--- config.mk ---
export PLATFORM = asap7
export DESIGN_NAME = bit_demux_collector
export DESIGN_NICKNAME = d
export VERILOG_FILES = /design/src/rtl/demux_pkg.sv /design/src/rtl/slot_decoder.sv /design/src/rtl/bit_demux_collector.sv
export SDC_FILE = /design/constraint.sdc
export NUM_CORES = 1
export LEC_CHECK = 0
export ABC_AREA = 0
export CAP_MARGIN = 10
export CORE_ASPECT_RATIO = 0.75
export CORE_MARGIN = 1
export CORE_UTILIZATION = 30
export CORNER = TC
export CTS_BUF_LIST = BUFx8_ASAP7_75t_R
export CTS_CLUSTER_SIZE = 8
export DETAILED_ROUTE_END_ITERATION = 16
export DONT_BUFFER_PORTS = 1
export GPL_TIMING_DRIVEN = 0
export PLACE_DENSITY = 0.53
export REMOVE_ABC_BUFFERS = 1
export SLEW_MARGIN = 20
export SYNTH_ARGS = -nofsm -noshare
export SYNTH_HDL_FRONTEND = slang
export SYNTH_SLANG_ARGS = --single-unit
--- constraint.sdc ---
# times in ps, capacitances in fF
create_clock -name wb_clk_i -period 420 [get_ports wb_clk_i]
set_clock_uncertainty 10 [all_clocks]
set_input_delay 63 -clock wb_clk_i [delete_from_list [all_inputs] [get_ports wb_clk_i]]
set_output_delay 63 -clock wb_clk_i [all_outputs]
set_load 2 [all_outputs]
--- src/rtl/demux_pkg.sv ---
// -----------------------------------------------------------------------------
// demux_pkg
// Purpose : shared constants and the state encoding for the serial-bit demux
//           collector (bit_demux_collector and its slot_decoder).
// Contents: DEF_WIDTH / DEF_LOG_WIDTH  default word width and slot index width
//           state_t                    ST_EMPTY = 1'b0, ST_HOLD = 1'b1
// -----------------------------------------------------------------------------
package demux_pkg;

    localparam int DEF_WIDTH     = 32;
    localparam int DEF_LOG_WIDTH = 5;

    typedef enum logic {
        ST_EMPTY = 1'b0,
        ST_HOLD  = 1'b1
    } state_t;

endpackage

--- src/rtl/slot_decoder.sv ---
// -----------------------------------------------------------------------------
// slot_decoder
// Purpose : turns a slot index plus a valid strobe into a one-hot write enable
//           for the WIDTH-bit shadow register. Indices at or above WIDTH produce
//           no enable at all, so such beats leave every register untouched.
// Ports   : idx       in  LOG_WIDTH  slot index
//           valid     in  1          beat strobe
//           we        out WIDTH      one-hot write enable (all zero if invalid)
//           in_range  out 1          idx addresses an existing slot
// -----------------------------------------------------------------------------
module slot_decoder
    import demux_pkg::*;
#(
    parameter int WIDTH     = DEF_WIDTH,
    parameter int LOG_WIDTH = DEF_LOG_WIDTH
) (
    input  logic [LOG_WIDTH-1:0] idx,
    input  logic                 valid,
    output logic [WIDTH-1:0]     we,
    output logic                 in_range
);

    always_comb begin
        we       = '0;
        in_range = (int'(idx) < WIDTH);
        for (int i = 0; i < WIDTH; i++) begin
            we[i] = valid && in_range && (int'(idx) == i);
        end
    end

endmodule

--- src/rtl/bit_demux_collector.sv ---
// -----------------------------------------------------------------------------
// bit_demux_collector
// Purpose : collects one serial bit per beat into a WIDTH-bit shadow register,
//           either at an explicit slot (sel_i) or at an internal auto-increment
//           pointer. When every slot of the frame has been written, the word is
//           offered on a valid/ready output. Collection keeps running while a
//           word waits; a frame that completes while the output is still
//           occupied (and not being taken that cycle) is dropped and flagged.
// Build   : define DEMUX_PARITY_EN to add word_parity_o (XOR of word_o,
//           registered with it). Without it the port and its logic are absent.
// Ports   : wb_clk_i       in   1          clock, rising edge
//           wb_rst_i       in   1          asynchronous active-high reset
//           bit_i          in   1          serial data bit
//           bit_valid_i    in   1          beat strobe, always accepted
//           sel_i          in   LOG_WIDTH  target slot when auto_inc_i=0
//           auto_inc_i     in   1          use the internal pointer this beat
//           word_o         out  WIDTH      assembled word
//           word_valid_o   out  1          word_o valid
//           word_ready_i   in   1          consumer takes word_o
//           ptr_o          out  LOG_WIDTH  auto-increment pointer
//           overrun_clr_i  in   1          clears overrun_o
//           word_parity_o  out  1          parity of word_o (DEMUX_PARITY_EN)
//           overrun_o      out  1          sticky: a completed frame was dropped
// -----------------------------------------------------------------------------
module bit_demux_collector
    import demux_pkg::*;
#(
    parameter int WIDTH     = DEF_WIDTH,
    parameter int LOG_WIDTH = DEF_LOG_WIDTH
) (
    input  logic                 wb_clk_i,
    input  logic                 wb_rst_i,
    input  logic                 bit_i,
    input  logic                 bit_valid_i,
    input  logic [LOG_WIDTH-1:0] sel_i,
    input  logic                 auto_inc_i,
    output logic [WIDTH-1:0]     word_o,
    output logic                 word_valid_o,
    input  logic                 word_ready_i,
    output logic [LOG_WIDTH-1:0] ptr_o,
    input  logic                 overrun_clr_i,
`ifdef DEMUX_PARITY_EN
    output logic                 word_parity_o,
`endif
    output logic                 overrun_o
);

    localparam logic [LOG_WIDTH-1:0] PTR_LAST = LOG_WIDTH'(WIDTH - 1);

    logic [WIDTH-1:0]     shadow;
    logic [WIDTH-1:0]     mask;
    logic [WIDTH-1:0]     we;
    logic [WIDTH-1:0]     shadow_next;
    logic [WIDTH-1:0]     mask_next;
    logic [LOG_WIDTH-1:0] ptr;
    logic [LOG_WIDTH-1:0] idx;
    logic                 in_range;
    logic                 hit;
    logic                 complete;
    logic                 load_word;
    logic                 set_overrun;
    state_t               state;
    state_t               state_next;

    assign idx = auto_inc_i ? ptr : sel_i;

    slot_decoder #(
        .WIDTH     (WIDTH),
        .LOG_WIDTH (LOG_WIDTH)
    ) u_slot_decoder (
        .idx      (idx),
        .valid    (bit_valid_i),
        .we       (we),
        .in_range (in_range)
    );

    assign hit         = bit_valid_i & in_range;
    // Shadow/mask as they would be after this beat; the completing bit is
    // therefore already part of shadow_next when the word is captured.
    assign shadow_next = (shadow & ~we) | (we & {WIDTH{bit_i}});
    assign mask_next   = mask | we;
    assign complete    = hit & (&mask_next);

    always_ff @(posedge wb_clk_i or posedge wb_rst_i) begin
        if (wb_rst_i) begin
            shadow <= '0;
            mask   <= '0;
            ptr    <= '0;
        end else if (complete) begin
            shadow <= '0;
            mask   <= '0;
            ptr    <= '0;
        end else if (hit) begin
            shadow <= shadow_next;
            mask   <= mask_next;
            if (auto_inc_i) begin
                ptr <= (ptr == PTR_LAST) ? '0 : ptr + 1'b1;
            end
        end
    end

    // State | meaning
    // ST_EMPTY | no word on the output, word_valid_o = 0
    // ST_HOLD  | word_o offered, word_valid_o = 1, waiting for word_ready_i
    always_ff @(posedge wb_clk_i or posedge wb_rst_i) begin
        if (wb_rst_i) begin
            state <= ST_EMPTY;
        end else begin
            state <= state_next;
        end
    end

    always_comb begin
        state_next  = state;
        load_word   = 1'b0;
        set_overrun = 1'b0;
        case (state)
            ST_EMPTY: begin
                if (complete) begin
                    load_word  = 1'b1;
                    state_next = ST_HOLD;
                end
            end
            ST_HOLD: begin
                if (complete) begin
                    // A word taken in the same cycle frees the slot for the
                    // new one; otherwise the new frame has nowhere to go.
                    if (word_ready_i) begin
                        load_word = 1'b1;
                    end else begin
                        set_overrun = 1'b1;
                    end
                end else if (word_ready_i) begin
                    state_next = ST_EMPTY;
                end
            end
            default: state_next = ST_EMPTY;
        endcase
    end

    assign word_valid_o = (state == ST_HOLD);
    assign ptr_o        = ptr;

    always_ff @(posedge wb_clk_i or posedge wb_rst_i) begin
        if (wb_rst_i) begin
            word_o <= '0;
        end else if (load_word) begin
            word_o <= shadow_next;
        end
    end

    // Set has priority so a drop coinciding with a clear is never lost.
    always_ff @(posedge wb_clk_i or posedge wb_rst_i) begin
        if (wb_rst_i) begin
            overrun_o <= 1'b0;
        end else if (set_overrun) begin
            overrun_o <= 1'b1;
        end else if (overrun_clr_i) begin
            overrun_o <= 1'b0;
        end
    end

`ifdef DEMUX_PARITY_EN
    always_ff @(posedge wb_clk_i or posedge wb_rst_i) begin
        if (wb_rst_i) begin
            word_parity_o <= 1'b0;
        end else if (load_word) begin
            word_parity_o <= ^shadow_next;
        end
    end
`endif

endmodule

==> results.cfg, run 1 <==
[status]
status = complete, but fails checks
violations = negative setup slack

[yosys]
synthCells = 544
synthTopCellsByArea = DFFASRHQNx1, NOR2x1, NAND2x1, OA21x2, AO21x1
ys_seq_elements = 103
yosysTopAreaCell = DFFASRHQNx1
synth_commonest_cells = DFFASRHQNx1, INVx1, NOR2x1
synth_ff_type = DFFASRHQNx1
syn-cell-area_sq_um = 80.0
synth.avg_cell_area_sq_um = 0.147
yosysSeqAreaShare = 0.488
yosysWarnings = 1
ys_types = 38
yosysTopAreaCellShare = 0.488
synth_most_common_cell = DFFASRHQNx1
synthArstFlopShare = 1.00

[power]
max-vdd-ir-drop_uv = 2520
p_sw_w = 0.000305
p_seq_frac = 0.428
p_sw_frac = 0.326
p_leak_nw = 89.6
clkPwrFrac = 0.208
power.density_mw_per_mm2 = 9280
combPwrFrac = 0.365
internal-power_w = 0.000631

[sta]
hold_viol_final = 0
max_slew_margin = 0.636
max_freq_ghz = 2.13
fin_hold_ws_ps = 13.1
worst_slack_ps = -48.8
rsz0062_at_grt = true
min_period_over_period = 1.12
drv_slew = 0
worst_slew_pin_slew_ps = 116
setup_viol = 93
min_period_ps = 469

[clock_network]
root_buffer = BUFx8
numClockSinks = 103
clk_pin_slew_ps = 19
cts.path.max_buffers = 2
clock_latency_ps = 58
tritoncts = built
cts_htree_levels = 3
cts_buffers = 9

[critical_path]
r2r_cells = 12
crit_start = ptr_o[3]
cp-start-kind = register
r2r-start = ptr_o[3]
crit_path_end = word_o[9]
r2r-end = word_o[9]
r2r_setup_slack_ps = -49
worstPathMaxFanout = 8
crit_arrival_ps = 498
worstPathRequired_ps = 449
critPathKind = reg2reg
end_kind = register

[placed_design]
placed_cell_area_sq_um = 86.2
globalplace.congestion = 0.566
io_buffer_count = 0
dp_hpwl_mm = 1.13

[drt]
wirelength_m2_microns = 807
wl_m3_microns = 859
dr.pass1.iters = 4
first_iter_violations = 159
drc_errors = 0
drt_wl_total_mm = 1.90
wl_per_cell_microns = 2.29
post_drt_via_cell_ratio = 6.98
ant_nets = 0
m4WireLength_microns = 200
num_vias = 5773

[global_route]
grt_start_max_net_pins = 42
grt_pass1_wl_mm = 2.94
first_global_vias = 5264
grt_overflow = 0
grtUsageTotal = 0.0698

[die]
die-height_microns = 16.1
die_w_microns = 20.9
coreArea_sq_um = 264
start_util = 0.303
die-area_sq_um = 336
io_pins = 51
std_cell_rows = 52

[hold_path]
holdCritPathClass = in2reg
hold_depth = 2

[cells_and_area]
nets = 730
stdcell_area_sq_um = 101
syn_to_final_growth_pct = 26.1
num_antenna_cells = 0
drive_gt1_frac = 0.368

[job]
cap_violations = 0
==> registers in the layout, summed over array words and instances, names as in the netlist <==
name / cells
mask: 32
overrun_o: 1
ptr_o: 5
shadow: 32
word_o: 32
word_valid_o: 1
==> through the flow <==
stage | util | TNS, ps | total power, W | cells | worst slack, ps
after floorplan | - | -11106 | 0.000662 | 617 | -195
after global placement | 0.320 | -20892 | 0.000691 | 721 | -293
after detailed placement | 0.327 | -14503 | 0.000694 | 729 | -209
after CTS | 0.368 | -2203 | 0.000921 | 806 | -42.9
after global routing | 0.382 | -3993 | 0.000970 | 827 | -57.5
final | 0.382 | -3020 | 0.000936 | 827 | -48.8
==> worst max-delay path, stage by stage, from the launching register on <==
cell,delay [ps]
DFFASRHQNx1,65
INVx2,20
OR3x1,42
AO221x2,45
OA21x2,29
OR4x1,34
OR4x1,39
OR5x2,64
BUFx6f,24
BUFx12f,19
BUFx12f,20
NAND2x1,11
OA21x2,23
==> cells in the final DEF (no fill, tap or decap), types with 5 or more instances in the layout <==
master and n:
AND2x4 6, BUFx8 10, OA21x2 38, AO21x1 41
AOI21x1 16, OR5x1 7, BUFx12f 7, BUFx3 45
BUFx6f 20, NAND2x1 41, AO22x2 30, INVx2 6
OAI21x1 8, DFFASRHQNx1 103, AND3x1 5, NAND2x2 12
NOR2x1 45, INVx1 60, OR4x2 6, OR3x1 7
NOR2x2 13, TIEHIx1 103, AND2x2 30, AO21x2 6
==> metal layers <==
| metal | up-vias | track usage | part of all wire |
|---|---|---|---|
| M7 | - | 0 | 0 |
| M6 | 0 | 0 | 0 |
| M5 | 0 | 0.0120 | 0.015 |
| M4 | 33 | 0.0248 | 0.11 |
| M3 | 337 | 0.128 | 0.45 |
| M2 | 3312 | 0.178 | 0.43 |
| M1 | 2091 | - | - |
==> cell families after synthesis <==
kind of cell    synth area share
buf+inv                   0.0744
simple gates               0.214
compound gates             0.222
flops                      0.488
other cells             0.000547
==> worst min-delay path by stage <==
stage	start	to	slack (ps)
after global placement	mask[19]	mask[19]	46
after floorplan	mask[12]	mask[12]	45
final	bit_valid_i	ptr_o[0]	13
after detailed placement	mask[12]	mask[12]	47
after CTS	overrun_clr_i	overrun_o	2
after global routing	bit_valid_i	ptr_o[0]	10
==> cell type report <==
class | instances | area (sq um)
Tie cell | 103 | 4.51
Inverter | 67 | 3.15
Clock inverter | 6 | 0.744
Timing Repair inverter | 2 | 0.335
Sequential cell | 103 | 39.0
Timing Repair Buffer | 79 | 9.93
Multi-Input combinational cell | 353 | 38.4
Tap cell | 104 | 3.03
Fill cell | 1235 | 163
Clock buffer | 10 | 1.75
==> timing repair <==
action | 4_1_cts | 5_1_grt
gates cloned | 14 | 1
endpoints found under the hold margin | 30 | 1
setup buffers | 46 | 20
pin swaps | 50 | 30
setup endpoints to repair | 103 | 103
hold buffers | 1 | 1
gates resized for setup | 62 | 38
==> power groups by stage <==
stage	Combinational (W)	Clock (W)	Sequential [W]
after global routing	0.000359	0.000207	0.000404
after global placement	0.000280	0	0.000411
after CTS	0.000323	0.000198	0.000400
after floorplan	0.000255	0	0.000407
after detailed placement	0.000284	0	0.000410
final	0.000341	0.000195	0.000400
(Power assumes the default switching activity.)
==> run 2, diff against run 1 <==
MAX_ROUTING_LAYER = M5   (was default)
clock period = 430 ps   (was 420 ps; I/O delays follow)
==> run 2 against run 1 <==
Sequential share of layout area grew 0.14 points. First-iteration DRC count grew 16%. Worst hold slack lost 7.3 ps. Utilization shrank 0.14 points. Largest cell class unchanged. Sequential power shrank 2%. Die area is the same. The run still ends with negative setup slack unresolved. Combinational power shrank 3%. Final cell count shrank 0.24%. Maximum frequency is essentially flat.
==> results.cfg, run 2 (same netlist as run 1, synthesis figures left out) <==
[clock_network]
clk_pin_slew_ps = 19
cts_htree_levels = 3
numClockSinks = 103
root_buffer = BUFx8
clock_latency_ps = 58
cts_buffers = 9
tritoncts = built
cts.path.max_buffers = 2

[placed_design]
dp_slack_ps = -199
io_buffer_count = 0
globalplace.congestion = 0.591
dp_hpwl_mm = 1.13
placed_cell_area_sq_um = 86.2

[sta]
min_period_ps = 468
rsz0062_at_grt = true
hold_viol_final = 0
worst_slew_pin_slew_ps = 112
max_freq_ghz = 2.13
min_period_over_period = 1.09
setup_viol = 93
max_slew_margin = 0.649
drv_slew = 0
final.setup.tns_ps = -2531
worst_slack_ps = -38.5

[critical_path]
r2r-start = ptr_o[3]
end_kind = register
path_depth = 12
crit_arrival_ps = 498
cp-start-kind = register
slowest_delay_ps = 67
crit_start = ptr_o[3]
path_cells = INVx2 -> AO32x1 -> AND4x2 -> NAND2x1 -> AO22x2 -> OR5x1 -> OR5x2 -> BUFx6f -> BUFx12f -> BUFx12f -> NAND2x1 -> OA21x2
worstPathMaxFanout = 8
r2r_cells = 12
path_buf_inv = 4
slowest_stage = DFFASRHQNx1
worstPathRequired_ps = 459
path_delay_family = simple AND/OR/NAND/NOR gates
critPathKind = reg2reg

[power]
power.density_mw_per_mm2 = 9060
p_leak_nw = 88.7
max-vdd-ir-drop_uv = 2400

[cells_and_area]
nets = 728
drive_gt1_frac = 0.362
reg_top3 = mask (32), shadow (32), word_o (32)
syn_to_final_growth_pct = 25.7
stdcell_area_sq_um = 101
num_antenna_cells = 0
layout_common_cells = DFFASRHQNx1, TIEHIx1, INVx1, BUFx3, NOR2x1

[drt]
post_drt_via_cell_ratio = 6.96
drt_wl_total_mm = 1.89
first_iter_violations = 184
wl_per_cell_microns = 2.29
drc_errors = 0
ant_nets = 0
dr.pass1.iters = 3
num_vias = 5738

[hold_path]
hp-start = overrun_clr_i
holdCritPathClass = in2reg
hold_depth = 2

[status]
violations = negative setup slack
status = complete, but fails checks

[job]
cap_violations = 0

[die]
die-height_microns = 16.1
die_w_microns = 20.9
std_cell_rows = 52
start_util = 0.303
coreArea_sq_um = 264
die-area_sq_um = 336
io_pins = 51

[global_route]
grt_overflow = 0
grt_start_max_net_pins = 42
first_global_vias = 5228
grtUsageTotal = 0.0903
grt_pass1_wl_mm = 2.91
## run 2: cell types whose count changed in the layout (fill, tap and decap cells not counted), sizes merged
| cell | change |
|---|---|
| BUF | -2 |
## run 2: final timing paths
check | to | slack, ps
max | word_o[11] | -38
min | overrun_o | 6
max reg2reg | word_o[11] | -38
min reg2reg | mask[17] | 46
max in group asynchronous | word_o[22] | 269
min in group asynchronous | word_o[19] | 14
## run 2: area by class of cell
class / count / area [sq um]
fillers: 1238 / 163
clock buffers: 10 / 1.75
clock inverters: 6 / 0.744
well taps: 104 / 3.03
tie cells: 103 / 4.51
inverters: 67 / 3.15
repair inverters: 2 / 0.335
multi-input cells: 353 / 38.3
flip-flops and latches: 103 / 39.0
repair buffers: 77 / 9.59
## run 2: power by group
part           switching (W)  internal, W
Clock               0.000103    0.0000864
Sequential         0.0000293     0.000362
Combinational       0.000164     0.000166
Total               0.000296     0.000614
## run 2: timing repair
| action | in CTS | in global routing |
|---|---|---|
| setup buffers | 42 | 23 |
| endpoints found under the hold margin | 29 | 0 |
| endpoints found under the setup margin | 103 | 96 |
| pin swaps | 46 | 30 |
| gates cloned | 13 | 2 |
| hold buffers | 1 | 0 |
| gates resized for setup | 51 | 46 |
## run 2: layer usage
metal	wire length, microns	track usage	vias to the layer above	share of wire
M4	203	0.0268	39	0.11
M5	29	0.0114	0	0.015
M1	-	-	2087	-
M3	856	0.126	332	0.45
M2	803	0.176	3280	0.42
M6	0	-	0	0
M7	0	-	-	0
## run 2: through the flow
stage               std cells  utilization  hold slack [ps]  total power [W]
finish                    825        0.381             5.81         0.000911
global route              825        0.381             1.15         0.000945
CTS                       801        0.365             3.49         0.000898
detailed placement        729        0.327             47.3         0.000678
global placement          721        0.320             46.4         0.000675
floorplan                 617            -             44.8         0.000647
